===== config.mk =====
export PLATFORM = ihp-sg13g2
export DESIGN_NAME = pg_gen_stage
export DESIGN_NICKNAME = d
export VERILOG_FILES = /design/src/rtl/pg_gen_stage.sv
export SDC_FILE = /design/constraint.sdc
export NUM_CORES = 1
export LEC_CHECK = 0
export ABC_AREA = 1
export BUFFER_PORTS_ARGS = -buffer_cell sg13g2_buf_2
export CAP_MARGIN = 25
export CORE_MARGIN = 25
export CORE_UTILIZATION = 38
export CTS_CLUSTER_SIZE = 6
export DETAILED_ROUTE_END_ITERATION = 8
export PLACE_DENSITY_LB_ADDON = 0.08
export SLEW_MARGIN = 20
export SYNTH_ARGS = -nofsm -noshare
export SYNTH_HDL_FRONTEND = slang
export SYNTH_SLANG_ARGS = --single-unit

===== constraint.sdc =====
create_clock -name clk -period 1.9 [get_ports clk]
set_input_delay 0.19 -clock clk [delete_from_list [all_inputs] [get_ports clk]]
set_output_delay 0.19 -clock clk [all_outputs]
set_load 0.05 [all_outputs]

===== src/rtl/pg_gen_stage.sv =====
// pg_gen_stage: registered generate/propagate pre-processing stage for the vector adder.
// This stage sits directly upstream of the parallel-prefix tree. It conditions B for
// subtract and folds the carry-in into each lane's LSB generate. It also kills the
// propagate at every lane LSB, so the tree can never carry across a lane boundary.
// Beats are buffered in an output register (OR) with one skid register (SK) behind it.
//
// Ports
//   clk, rst               rising-edge clock, synchronous active-high reset
//   in_valid / in_ready    upstream handshake (in_ready is registered, = !SK full)
//   in_a, in_b             operands, WIDTH bits
//   in_sub                 0 = A+B, 1 = A-B (A + ~B + 1 per lane)
//   in_mode                lane size: 00 = 64b, 01 = 32b, 10 = 16b, 11 = 8b
//   in_tag                 opaque tag carried with the beat
//   out_valid / out_ready  downstream handshake (out_valid = OR full)
//   out_g, out_p, out_x    generate (cin folded), tree propagate, half-sum
//   out_sub, out_mode, out_tag   registered copies of the control fields
module pg_gen_stage #(
    parameter int unsigned WIDTH = 64,
    parameter int unsigned TAG_W = 4
) (
    input  logic             clk,
    input  logic             rst,
    input  logic             in_valid,
    output logic             in_ready,
    input  logic [WIDTH-1:0] in_a,
    input  logic [WIDTH-1:0] in_b,
    input  logic             in_sub,
    input  logic [1:0]       in_mode,
    input  logic [TAG_W-1:0] in_tag,
    output logic             out_valid,
    input  logic             out_ready,
    output logic [WIDTH-1:0] out_g,
    output logic [WIDTH-1:0] out_p,
    output logic [WIDTH-1:0] out_x,
    output logic             out_sub,
    output logic [1:0]       out_mode,
    output logic [TAG_W-1:0] out_tag
);

    localparam int unsigned SLICES = WIDTH / 64;

    // Lane-LSB patterns for one 64b slice; lane 0 always starts at bit 0.
    localparam logic [63:0] LSB_64 = 64'h0000_0000_0000_0001;
    localparam logic [63:0] LSB_32 = 64'h0000_0001_0000_0001;
    localparam logic [63:0] LSB_16 = 64'h0001_0001_0001_0001;
    localparam logic [63:0] LSB_8  = 64'h0101_0101_0101_0101;

    typedef struct packed {
        logic [WIDTH-1:0] g;
        logic [WIDTH-1:0] p;
        logic [WIDTH-1:0] x;
        logic             sub;
        logic [1:0]       mode;
        logic [TAG_W-1:0] tag;
    } beat_t;

    // Occupancy: S_ONE = OR full and SK empty, S_TWO = both full.
    typedef enum logic [1:0] {
        S_EMPTY = 2'd0,
        S_ONE   = 2'd1,
        S_TWO   = 2'd2
    } state_t;

    state_t           state;
    state_t           state_next;
    beat_t            or_q;
    beat_t            sk_q;
    beat_t            in_beat;
    logic [WIDTH-1:0] lsb_mask;
    logic [WIDTH-1:0] b_cond;
    logic             accept;
    logic             drain;
    logic             load_or;
    logic             load_or_from_sk;
    logic             load_sk;

    // Lane LSB mask for the requested mode, tiled across every 64b slice.
    always_comb begin
        lsb_mask = '0;
        unique case (in_mode)
            2'b00:   lsb_mask = {SLICES{LSB_64}};
            2'b01:   lsb_mask = {SLICES{LSB_32}};
            2'b10:   lsb_mask = {SLICES{LSB_16}};
            default: lsb_mask = {SLICES{LSB_8}};
        endcase
    end

    // Generate/propagate/half-sum for the incoming beat.
    // On subtract, the +1 is the lane carry-in. A carry-in of 1 at the lane LSB makes
    // g = a&b' | x, so x is ORed into g there. p is cleared at the lane LSB to stop any
    // carry entering the lane from below.
    always_comb begin
        b_cond       = in_sub ? ~in_b : in_b;
        in_beat      = '0;
        in_beat.x    = in_a ^ b_cond;
        in_beat.g    = (in_a & b_cond) | (in_beat.x & lsb_mask & {WIDTH{in_sub}});
        in_beat.p    = in_beat.x & ~lsb_mask;
        in_beat.sub  = in_sub;
        in_beat.mode = in_mode;
        in_beat.tag  = in_tag;
    end

    assign accept = in_valid & in_ready;
    assign drain  = out_valid & out_ready;

    // Occupancy state register.
    always_ff @(posedge clk) begin
        if (rst) begin
            state <= S_EMPTY;
        end else begin
            state <= state_next;
        end
    end

    // Next occupancy and the load controls for OR and SK.
    always_comb begin
        state_next      = state;
        load_or         = 1'b0;
        load_or_from_sk = 1'b0;
        load_sk         = 1'b0;
        unique case (state)
            S_EMPTY: begin
                if (accept) begin
                    load_or    = 1'b1;
                    state_next = S_ONE;
                end
            end
            S_ONE: begin
                if (accept && drain) begin
                    load_or = 1'b1;
                end else if (accept) begin
                    load_sk    = 1'b1;
                    state_next = S_TWO;
                end else if (drain) begin
                    state_next = S_EMPTY;
                end
            end
            S_TWO: begin
                // in_ready is low here, so only a drain can happen.
                if (drain) begin
                    load_or         = 1'b1;
                    load_or_from_sk = 1'b1;
                    state_next      = S_ONE;
                end
            end
            default: begin
                state_next = S_EMPTY;
            end
        endcase
    end

    // Handshake flags are registered copies of the next occupancy.
    always_ff @(posedge clk) begin
        if (rst) begin
            in_ready  <= 1'b0;
            out_valid <= 1'b0;
        end else begin
            in_ready  <= (state_next != S_TWO);
            out_valid <= (state_next != S_EMPTY);
        end
    end

    // Payload registers: OR feeds the outputs, SK catches one beat during a stall.
    always_ff @(posedge clk) begin
        if (rst) begin
            or_q <= '0;
            sk_q <= '0;
        end else begin
            if (load_or) begin
                or_q <= load_or_from_sk ? sk_q : in_beat;
            end
            if (load_sk) begin
                sk_q <= in_beat;
            end
        end
    end

    assign out_g    = or_q.g;
    assign out_p    = or_q.p;
    assign out_x    = or_q.x;
    assign out_sub  = or_q.sub;
    assign out_mode = or_q.mode;
    assign out_tag  = or_q.tag;

endmodule

# --- Yosys cells after proc, flatten, opt, wreduce, memory -nomap -nowiden ---
# Index checks and enable logic that the tools add are counted.
word_totals:
  register_bits: 402
  output_inout_bits: 201
classes:
  n_eq_ne: 5
  mux: 16
  bitwise_logic: 10
  reduce_logical: 4
op_table:
  columns: ["cell", "count"]
  rows:
  - ["64-bit bitwise AND", 4]
  - ["199-bit two-way mux", 1]
  - ["57-bit one-hot mux with 3 select lines", 1]
  - ["64-bit inverter", 2]
  - ["64-bit two-way mux", 1]
  - ["64-bit bitwise OR", 1]
  - ["64-bit XOR", 1]
  - ["2-bit two-way mux", 5]
  - ["1-bit two-way mux", 6]
  - ["2-bit one-hot mux with 3 select lines", 1]
  - ["2-bit by 1-bit == test with 1-bit output (second input constant)", 2]
  - ["2-bit == test (second input constant)", 2]
  - ["2-bit zero test", 2]
  - ["1-bit one-hot mux with 3 select lines", 1]
  - ["1-bit bitwise AND", 2]
  - ["2-bit != test (second input constant)", 1]
  - ["2-bit nonzero test", 1]
  - ["1-bit logical AND", 1]

# --- Logic depth before layout (Yosys ltp) ---
# Gate-level depths: netlist of run 1.
depth:
  word_depth: 7
  mapped_depth: 12

# --- Worst setup path after synthesis of run 1 ---
# No wires, ideal clock.
synth_timing:
  kind: "flip-flop to flip-flop"
  from: "register in_ready"
  to: "register or_q, in the netlist out_x[54]"
  t_arrival_ps: 1033
  required_time_ps: 1782
  slack_ps: 749
  path_stages_with_launch: 12
  n_path_buf: 3
  period_less_slack_ps: 1151
  cell_sequence: "dfrbpq_1 -> nand2_2 -> nor2_1 -> nand2_2 -> buf_8 -> nand2_2 -> buf_8 -> inv_8 -> buf_8 -> nand2_1 -> nor2b_2 -> nor2b_2"
synth_between:
  elab_chain_cells: 4
  word_cells_on_any_way: 5
  cone_classes: "3 x mux; 1 x bitwise; 1 x reduce/logical"
synth_lines:
  columns: ["element", "line_no", "source"]
  rows:
  - ["start: declaration", "24", "output logic in_ready,"]
  - ["start signal: assignment", "158", "in_ready <= (state_next != S_TWO);"]
  - ["1-bit bitwise AND (*)", "103", "assign accept = in_valid & in_ready;"]
  - ["1-bit logical AND", "129", "if (accept && drain) begin"]
  - ["1-bit two-way mux", "129", null]
  - ["1-bit one-hot mux with 3 select lines (*)", "121", "unique case (state)"]
  - ["end signal: assignment", "170", "or_q <= load_or_from_sk ? sk_q : in_beat;"]
  - ["end: declaration", "66", "beat_t or_q;"]
# Every way passes the cells marked *; elsewhere a longest branch is shown, timed or not.
# A chain may end at the register's enable or synchronous reset.

# --- Worst setup path in the final report of run 1 ---
layout_timing:
  from: "register out_valid"
  to: "register or_q, in the netlist out_g[40]"
layout_between:
  elab_chain_cells: 4
  word_cells_on_any_way: 7
  cone_classes: "5 x mux; 1 x bitwise; 1 x reduce/logical"
layout_lines:
  columns: ["element", "line_no", "source"]
  rows:
  - ["start: declaration", "30", "output logic out_valid,"]
  - ["start signal: assignment", "159", "out_valid <= (state_next != S_EMPTY);"]
  - ["1-bit bitwise AND (*)", "104", "assign drain = out_valid & out_ready;"]
  - ["1-bit logical AND / 1-bit two-way mux (equally long branches)", "129, 140", null]
  - ["1-bit two-way mux, on equally long branches", "129, 121", null]
  - ["1-bit one-hot mux with 3 select lines / 199-bit two-way mux (equally long branches)", "121, 170", null]
# Marks and branches as above.

==> summary.md, run 1 <==
For this design, the CTS-stage hold fixing added 3 buffers. The number of DRC violations after detailed-routing iteration 0 came out at 477. The number of global-route vias before repair is 14110, and the cell count after synthesis is 1885. For the number of warnings reported in the yosys synthesis log, the log shows 1. The tools report the final count of hold timing violations as 0. The share of layout cells above drive strength 1 is 0.1766.

TritonCTS built the clock tree. Relative to the synthesized area, the layout overhead comes to 23.30%. The type of the most critical hold path is input port to register. The wire length on Metal4 came out at 499 um. The number of search-and-repair iterations in the first detailed-routing pass was 4; the tapcell count was 0. The remaining antenna violation count after routing is 0. The tools report the post-synthesis sequential area ratio as 0.4918. After detailed routing, the Metal3 layer carries 33740 um of wire.

Total power for the finished layout comes to 0.01654 W. The synthesized design contains 288 register bits. In this run the count of I/O pins placed on the die edge is 340. After routing, the total negative slack on setup checks comes to 0 ns.

The logs give 1.79 ns for the arrival time of data at the critical path endpoint and 0.009379 ns for the final setup skew. Averaged over all synthesized cells, the footprint is 15.22 um^2. Die span in x: 324.8 um. The number of sinks on the clock net was 288.

The placer's final routability congestion estimate came out at 0.5493. The cell family contributing the most delay on the critical path is buffers and inverters. The clock-pin transition on the worst setup and hold timing paths was 0.02 ns. For this run, the top clock speed supported by timing is 0.6300 GHz. The logs give 9 for the pin count of the biggest net entering global routing and 0 for the number of max-fanout violations in the final report. After legalization and detailed placement, the total HPWL measured 56590 um. The max-cap violation count was 0; the remaining routing DRC violations was 0. 0 antenna diodes ended up in the layout.

The run gives 0 as the count of final max-slew check failures. In this run the clock root is driven by a buf_8. The tools report the core area as 74590 um^2. The signal on the critical path passes through nand2_2 -> nor2_2 -> buf_1 -> buf_1 -> buf_1 -> buf_1 -> nand2_1 -> nor2b_1 -> a21oi_1. The most numerous cell on the critical path is buf_1.

Hold timing on the final database bottoms out at a slack of 0.04017 ns. Uppermost layer routed: Metal4. The number of port buffers was 338; the number of placement rows was 72. The clock latency reported for the late side of the worst-skew pair came out at 0.34 ns. The run finished with clean final reports. The routed design has 69760 um of wire.

The kind of launch point of the worst setup path is a register. The first global-routing pass estimated 103100 um of wire. The clock tree synthesis step divided the H-tree into 3 levels. The logs give 0.08438 for the total routing resource utilization after global routing and 0 for the number of antenna violations at the first check in global routing. The maximum net fanout on the critical path is 8.

The number of filler cells placed in the layout is 4571. The post-route fraction of the period consumed by the critical path works out to 0.8354. At the worst endpoint, the required time is 2.10 ns. For this design, the slowest cell found on the critical path is buf_1.

The critical path is of the register to register type. Buffers inserted during clock tree synthesis total 57. The type of destination of the critical path was a register. The floorplan step set the die height to 324.8 um. The actual transition at the worst max-transition pin works out to 0.3313 ns. Summing over every cut layer, the via total after detailed routing is 13290.

The via density per instance came out at 5.126. The headroom to the max-slew limit was 0.8679; the distinct cell type count of the synthesized netlist was 27. After detailed routing, the average wire length per cell comes to 26.90 um.

For this design the static power due to leakage is 2620 nW. For this block, wires on Metal2 add up to 35530 um. On the worst path, the slowest cell contributes a delay of 0.23 ns.

The number of nets in the layout is 2734. Cell area after technology mapping: 28690 um^2. Setup violations remaining at the end of the flow were counted as 0. The floorplan step defined a die boundary enclosing 105500 um^2. The effective utilization at floorplan was 0.3846; the power density over the cells was 467.6 nW/um^2.

Setup repair after global routing left no endpoint under its margin. The number of buffers and inverters on the critical path is 4. Number of buffers inserted by post-CTS setup repair: 0. The maximum clock path buffer count was 3. Once the clock tree was built, the resizer swapped 0 gates to a different size. For the finished layout, the period the worst path requires is 1.587 ns.

The total overflow left after global routing is 0. Peak supply drop: 6.948 mV.
-- worst register-to-register path, stage by stage, from the launching register on --
cell and delay [ns]:
dfrbpq_1 0.20, nand2_2 0.09, nor2_2 0.11, buf_1 0.22, buf_1 0.19, buf_1 0.19
buf_1 0.23, nand2_1 0.08, nor2b_1 0.08, a21oi_1 0.06
-- cell type report --
class | instances | area, um^2 | share of cell area
Sequential cell | 288 | 14110 | 0.3989
Inverter | 158 | 889.1 | 0.02513
Multi-Input combinational cell | 1251 | 11180 | 0.3160
Timing Repair Buffer | 550 | 4712 | 0.1332
Tie cell | 289 | 2097 | 0.05929
Clock buffer | 57 | 2390 | 0.06755
-- layer usage --
layer,vias up,global-route usage
Metal1,7358,-
Metal3,86,0.1499
Metal2,5848,0.1909
Metal5,-,0
Metal4,0,0.00007935
-- sequential cells by signal, summed over array words and instances (netlist names) --
register   flops
out_valid      1
out_sub        1
out_p          8
in_ready       1
out_tag        4
sk_q         142
state          2
out_x         63
out_g         64
out_mode       2
-- kinds of logic after synthesis --
group           share of synthesized area
simple gates                       0.1988
xor+xnor                          0.05717
other cells                     0.0005060
flops                              0.4918
compound gates                     0.1335
buf+inv                            0.1181
-- synthesized netlist by cell type --
master / number / area share
dfrbpq_1: 288 / 0.49
nor2_1: 285 / 0.072
nand2_1: 259 / 0.066
a21oi_1: 195 / 0.062
o21ai_1: 179 / 0.057
inv_1: 152 / 0.029
xnor2_1: 113 / 0.057
nand3_1: 102 / 0.032
buf_1: 81 / 0.020
buf_8: 45 / 0.037
buf_2: 32 / 0.010
nor3_1: 27 / 0.0085
nor2b_1: 25 / 0.0079
a22oi_1: 23 / 0.0087
buf_4: 23 / 0.012
nor2b_2: 20 / 0.0089
a21oi_2: 13 / 0.0066
nand2_2: 6 / 0.0023
buf_16: 5 / 0.0079
inv_2: 3 / 0.00076
inv_4: 2 / 0.00076
nor2_2: 2 / 0.00076
and2_1: 1 / 0.00032
inv_8: 1 / 0.00063
nand2b_1: 1 / 0.00032
tiehi: 1 / 0.00025
tielo: 1 / 0.00025
-- final timing paths --
check                           depth (start not counted)         to  slack [ns]  startpoint
worst min register to register                          2  sk_q[187]        0.29   sk_q[187]
worst max-delay path                                    9  out_g[40]        0.31   out_valid
worst max register to register                          9  out_g[40]        0.31   out_valid
worst min-delay path                                    2   out_x[4]        0.04         rst
-- cell usage in the layout (no fill, tap or decap) --
master	instances
dlygate4sd3_1	4
nor2_1	285
buf_1	192
nand2_2	6
nand2_1	259
buf_8	10
buf_2	348
nand2b_1	1
nor2_2	2
xnor2_1	113
inv_2	3
nor3_1	27
a21oi_1	195
dfrbpq_1	288
tiehi	288
buf_4	5
buf_16	48
a22oi_1	23
a21oi_2	13
tielo	1
nand3_1	102
nor2b_1	25
inv_4	2
inv_8	1
inv_1	152
nor2b_2	20
o21ai_1	179
and2_1	1
-- metrics by stage --
stage | cell area, um^2 | setup slack (ns) | instances | util
6_report | 35370 | 0.3127 | 2593 | 0.4742
5_1_grt | 35370 | 0.1517 | 2593 | 0.4742
4_1_cts | 35360 | 0.2693 | 2592 | 0.4740
3_5_place_dp | 32920 | 0.04977 | 2532 | 0.4413
3_3_place_gp | 32910 | 0.2899 | 2531 | 0.4412
2_1_floorplan | 30770 | 0.7487 | 2172 | -
-- power breakdown --
part           internal [W]  switching (W)
registers           0.00858       0.000112
logic              0.000571        0.00127
clock network       0.00399        0.00201
total                0.0131        0.00339
Power figures use the tool's default switching activity.
==> run 2: changes to the inputs <==
==> constraint.sdc (replaced) <==
create_clock -name clk -period 1.5 [get_ports clk]
set_input_delay 0.15 -clock clk [delete_from_list [all_inputs] [get_ports clk]]
set_output_delay 0.15 -clock clk [all_outputs]
set_load 0.05 [all_outputs]
==> run 2 against run 1 <==
Against the previous run:
- flip-flop and latch count stayed put
- sequential power grew 26%
- hold slack improved by 0.023 ns
- worst setup slack got worse by 0.19 ns
- combinational power grew 29%
- final cell count rose by 0.77%
- die area unchanged
- critical path depth down 1
- non-clock buffer count is 20 higher
- power increased by 27%
- global-route usage about the same
==> summary.md, run 2 (synthesis results as in run 1) <==
The placer's final routability congestion estimate came out at 0.5533. For the effective utilization at floorplan, the log shows 0.3846. For the finished layout cell area, the log shows 35760 um^2. Clock-pin slew was measured on the worst setup and hold paths at 0.03 ns. For the number of diodes, the log shows 0.

Counting flops per register, the top entry is sk_q. The logs give 0.4793 for the final core utilization and 0 for the residual overflow from global routing. For the clock latency reported for the late side of the worst-skew pair, the log shows 0.33 ns. The H-tree was split into 3 levels. Leaving out fill and tap cells, the most frequent cells in the layout are buf_2 (367), dfrbpq_1 (288), tiehi (288). Setup repair after global routing left no endpoint under its margin. The tools report the headroom to the max-slew limit as 0.9037. The critical path in this run is classified as register to register.

The logs give 3 for the maximum clock path buffer count and 0 for the tapcell count. At the pin with the least slew margin, the transition time is 0.2416 ns. The final layout contains routed wiring with a total length of 69190 um. The number of search-and-repair iterations in the first detailed-routing pass was 4. Setup violations remaining at the end of the flow were counted as 0. During placement, the flow inserted port buffers numbering 338. The worst hold path belongs to the class input port to register. STA puts the critical path data arrival time at 1.58 ns. Commonest non-fill, non-tap cell in the layout: buf_2. TritonCTS created 57 clock buffers. In this run the count of I/O pins placed on the die edge is 340. Max-cap violations in this run came to 0.

In this run the critical register-to-register path is launched from state[1]. Measured along the x axis, the die boundary spans 324.8 um. The worst setup path is launched from a register. At the placement stage, the worst setup path has a slack of 0.08742 ns.

The die covers 105500 um^2. Final count of hold timing violations: 0. The clock period could shrink to 1.377 ns. The wire-length estimate of the detail-placed layout is 56560 um. From synthesis to final layout, the design area changed by 24.63%. The number of placement rows came out at 72. The core region is 74590 um^2. The tools report the data required time at the worst endpoint as 1.71 ns.

The number of filler cells placed in the layout is 4559. The achievable clock frequency was 0.7260 GHz. After detailed routing, the number of remaining DRC violations is 0.

The number of antenna violations at the first check in global routing was 0; the setup slack after layout was 0.1225 ns. The run gives 2754 as the number of nets in the layout. The total routing resource utilization after global routing is 0.08429, and the final routed wire length divided by cell count is 26.48 um. The tools report the count of final max-slew check failures as 0.

The run gives 13380 as the overall via count from detail_route. CTS placed an instance of buf_8 at the clock tree root. The worst hold slack across all endpoints is 0.06285 ns, and the number of sinks on the clock net is 288.

The clock arrives with 0.006702 ns of skew. In this run the cell area measured after placement is 33260 um^2. STA classifies the critical path endpoint as a register. The maximum net fanout on the critical path was 8. Adding up every negative setup slack in the final design gives 0 ns. Dividing the detail-routed via count by the number of cells gives 5.120. The first global-routing pass estimated 103700 um of wire. The first routing iteration left 502 violations. Tracing the worst setup path back leads to its startpoint at state[1]. The flip-flop count of the largest register, all copies and words added is 142. The startpoint identified for the worst hold timing path is in_a[61]. TritonCTS built the clock tree. The standby leakage power was 2597 nW. The post-route fraction of the period consumed by the critical path is 0.9183, and the power density over the cells is 586.0 nW/um^2. The pin count of the biggest net entering global routing is 9, and the number of max-fanout violations in the final report is 0. The run finished with clean final reports. Across the VDD grid, the largest voltage drop is 56.98 mV. The die span in y was 324.8 um; the number of global-route vias before repair was 14530.

The remaining antenna violation count after routing came out at 0. The share of layout cells above drive strength 1 came out at 0.1875.
[run 2: cell count changes in the layout (fill, tap and decap cells not counted)]
| cell | change |
|---|---|
| buf_2 | +19 |
| buf_4 | +2 |
| dlygate4sd3_1 | +1 |
| buf_8 | +11 |
| buf_1 | -13 |
[run 2: through the flow]
step / std cells / power, W
after floorplan: 2172 / 0.01275
after global placement: 2550 / 0.01346
after detailed placement: 2550 / 0.01347
after CTS: 2612 / 0.02110
after global routing: 2613 / 0.02166
final: 2613 / 0.02095
[run 2: timing repair]
action                                  CTS  global route
setup buffers                             0             1
resized for setup                         0             1
endpoints found under the setup margin    0            12
hold buffers                              5             0
endpoints found under the hold margin     5             0
[run 2: final timing paths]
check / end / slack, ns / cells past startpoint
min reg2reg: sk_q[194] / 0.29 / 2
max: sk_q[197] / 0.12 / 8
max reg2reg: sk_q[197] / 0.12 / 8
min: sk_q[196] / 0.06 / 3
[run 2: critical path, stage by stage, from the launching register on]
cell      delay, ns
dfrbpq_1       0.21
inv_2          0.03
nand3_1        0.12
nor2_2         0.15
buf_4          0.16
buf_1          0.19
buf_1          0.21
o21ai_1        0.09
a21oi_1        0.07
[run 2: final cells by class]
| type | instances | area [um^2] | area share |
|---|---|---|---|
| inverters | 158 | 889.1 | 0.02486 |
| repair buffers | 570 | 5095 | 0.1425 |
| clock buffers | 57 | 2390 | 0.06683 |
| multi-input cells | 1251 | 11180 | 0.3126 |
| flip-flops and latches | 288 | 14110 | 0.3946 |
| tie cells | 289 | 2097 | 0.05866 |
[run 2: layer usage]
| layer | wire (um) | global-route usage | vias up |
|---|---|---|---|
| Metal2 | 35540 | 0.1913 | 5880 |
| Metal4 | 549 | 0 | 2 |
| Metal5 | 3 | 0 | - |
| Metal1 | - | - | 7393 |
| Metal3 | 33100 | 0.1494 | 104 |
[run 2: where the power goes]
group / switching [W] / internal, W
clock network: 0.00251 / 0.00506
registers: 0.000141 / 0.0109
logic: 0.00161 / 0.000761
total: 0.00426 / 0.0167
==> run 3: changes to the inputs <==
==> constraint.sdc (replaced) <==
create_clock -name clk -period 1.65 [get_ports clk]
set_input_delay 0.165 -clock clk [delete_from_list [all_inputs] [get_ports clk]]
set_output_delay 0.165 -clock clk [all_outputs]
set_load 0.05 [all_outputs]
==> run 3 against run 2 <==
Against the previous run:
- final cell count is 0.57% lower
- critical endpoint is now out_g[10]
- fmax decreased by 0.71%
- clock-buffer cell count is the same
- critical path type unchanged
==> summary.md, run 3 (synthesis results as in run 1) <==
In this run the tool buffered the top-level ports with 338 buffer cells. The flow inserted 0 tap cells. TritonCTS built the clock tree. The floorplan has 72 rows. For this design the ratio of total power to cell area is 534.8 nW/um^2. The most numerous cell on the critical path is buf_1.

The residual overflow from global routing is 0, and the half-perimeter wire length after placement is 56480 um. The die outline area came out at 105500 um^2. The run gives 0.1934 as the Metal2 track demand over resource in global routing. The run gives 33120 um^2 as the instance area at placement. The final count of hold timing violations came out at 0.

The worst setup path category is register to register. For this block, the initial DRC count from the detailed router was 538. Once detail routing completed, the nets flagged for antenna violations numbered 0. The Metal3 usage in global routing was 0.1485. Setup violations remaining at the end of the flow were counted as 0. The floorplan step set the die width to 324.8 um. Overall via count from detail_route: 13460. The setup slack of the worst register-to-register path was 0.26 ns. The slowest stage of the critical path belongs to the cell dfrbpq_1. The global routing stage identified its most utilized layer as Metal2. Kind of launch point of the worst setup path: a register.

TritonCTS created 57 clock buffers. The number of global-route vias before repair is 14300, and the number of max-fanout violations in the final report is 0. The later pin in the worst-skew pair is clocked with a latency of 0.34 ns. Setup repair after global routing left no endpoint under its margin.

The tree is rooted in a buf_8. Before antenna repair, the detailed router went through 4 iterations. After detailed routing, the Metal3 layer carries 33220 um of wire. For the worst setup path, the data required time is 1.86 ns. In this run the count of I/O pins placed on the die edge is 340. The final layout contains 2739 nets. In this run the number of H-tree levels came out at 3. The maximum clock path buffer count was 3. The type of the most critical hold path is input port to register. For the number of diodes, the log shows 0. On the worst path, the slowest cell contributes a delay of 0.22 ns. The post-route fraction of the period consumed by the critical path was 0.8408. Commonest non-fill, non-tap cell in the layout: buf_2. After detailed routing, the total wire length is 69400 um. Number of sinks on the clock net: 288. Entering global routing, the biggest net connects 9 pins.

The share of layout cells above drive strength 1 was 0.1851; the die span in y was 324.8 um. IR analysis of the VDD net gives a maximum drop of 10.61 mV. Count of final max-slew check failures: 0. The flow ran to the end, and the final reports show no timing, DRC or antenna violations. The Metal2 wire length came out at 35370 um.

For the number of antenna violations at the first check in global routing, the log shows 0. The tools report the placer's final routability congestion estimate as 0.5410. On the final layout, the worst clock skew is 0.008872 ns.

The register with the most flip-flops in the layout has 142 of them. For the pin with the worst max-slew slack, the measured transition is 0.2573 ns. For the headroom to the max-slew limit, the log shows 0.8974. The top cell types in the final layout, fill and taps aside, are buf_2 (362), dfrbpq_1 (288), tiehi (288). For the sum of internal, switching and leakage power, the log shows 0.01902 W. The tool flagged a number of max-cap violations equal to 0. The Metal4 demand-to-capacity share in global routing is 0, and the first-pass GRT wire length is 104300 um. The run gives 0.4769 as the final core utilization.

The effective utilization at floorplan is 0.3846, and the setup TNS is 0 ns. The critical path goes through nand2_2 -> nor2_2 -> buf_2 -> buf_1 -> buf_1 -> buf_1 -> a21oi_1 -> o21ai_1 -> a21oi_2. The total area inside the core boundary comes to 74590 um^2.

The via density per instance is 5.181. For the total routing resource utilization after global routing, the log shows 0.08451. Detailed routing placed a total of 807 um of wire on Metal4. Clock-pin slew was measured on the worst setup and hold paths at 0.02 ns. The finished layout cell area came out at 35570 um^2. The worst hold slack across all endpoints is 0.05564 ns, and the achievable clock frequency is 0.7208 GHz. For this run, design rule violations remaining after detail routing come to 0.

The type of destination of the critical path is a register. Maximum net fanout on the critical path: 8. The arrival time of data at the critical path endpoint came out at 1.60 ns.

Area growth from synthesis to layout: 23.99%. The tools report the standby leakage power as 2604 nW. Dividing the detail-routed wire length by the instance count gives 26.71 um. The largest register by flop count was sk_q. Counting I/O delays and the setup requirement, the final critical path takes 1.387 ns.
## run 3: cell type report
| cell class | instances | area [um^2] |
|---|---|---|
| timing repair buffer | 555 | 4912 |
| multi-input combinational | 1251 | 11180 |
| fill | 4588 | 39020 |
| sequential | 288 | 14110 |
| clock buffer | 57 | 2390 |
| inverter | 158 | 889.1 |
| tie | 289 | 2097 |
## run 3: worst paths after layout
| kind | start | to | cells after the start |
|---|---|---|---|
| setup / recovery | state[1] | out_g[10] | 9 |
| setup reg to reg | state[1] | out_g[10] | 9 |
| hold / removal | in_mode[0] | sk_q[4] | 3 |
| hold reg to reg | sk_q[190] | sk_q[190] | 2 |
## run 3: repair_timing
action | CTS | global route
setup buffers | 0 | 0
hold endpoints to repair | 4 | 0
hold buffers | 4 | 0
gates resized for setup | 0 | 0
## run 3: critical path, delay by kind of cell (launching register included)
kind            cells  cell delay, ns
buf+inv             4            0.64
compound gates      3            0.24
flops               1            0.22
simple gates        2            0.16
## run 3: metrics by stage
stage	setup WS [ns]	cells
2_1_floorplan	0.4987	2172
3_3_place_gp	0.2550	2537
5_1_grt	0.08795	2598
6_report	0.2627	2598
3_5_place_dp	0.2333	2537
4_1_cts	0.2404	2598
## run 3: power by group
part           internal, W  switching, W
Sequential         0.00988      0.000132
Clock              0.00460       0.00228
Combinational     0.000678       0.00146
Total               0.0152       0.00386
## run 3: per-layer routing
metal,vias to the layer above,part of all wire
Metal1,7363,-
Metal5,-,0
Metal2,6007,0.51
Metal3,91,0.48
Metal4,0,0.012
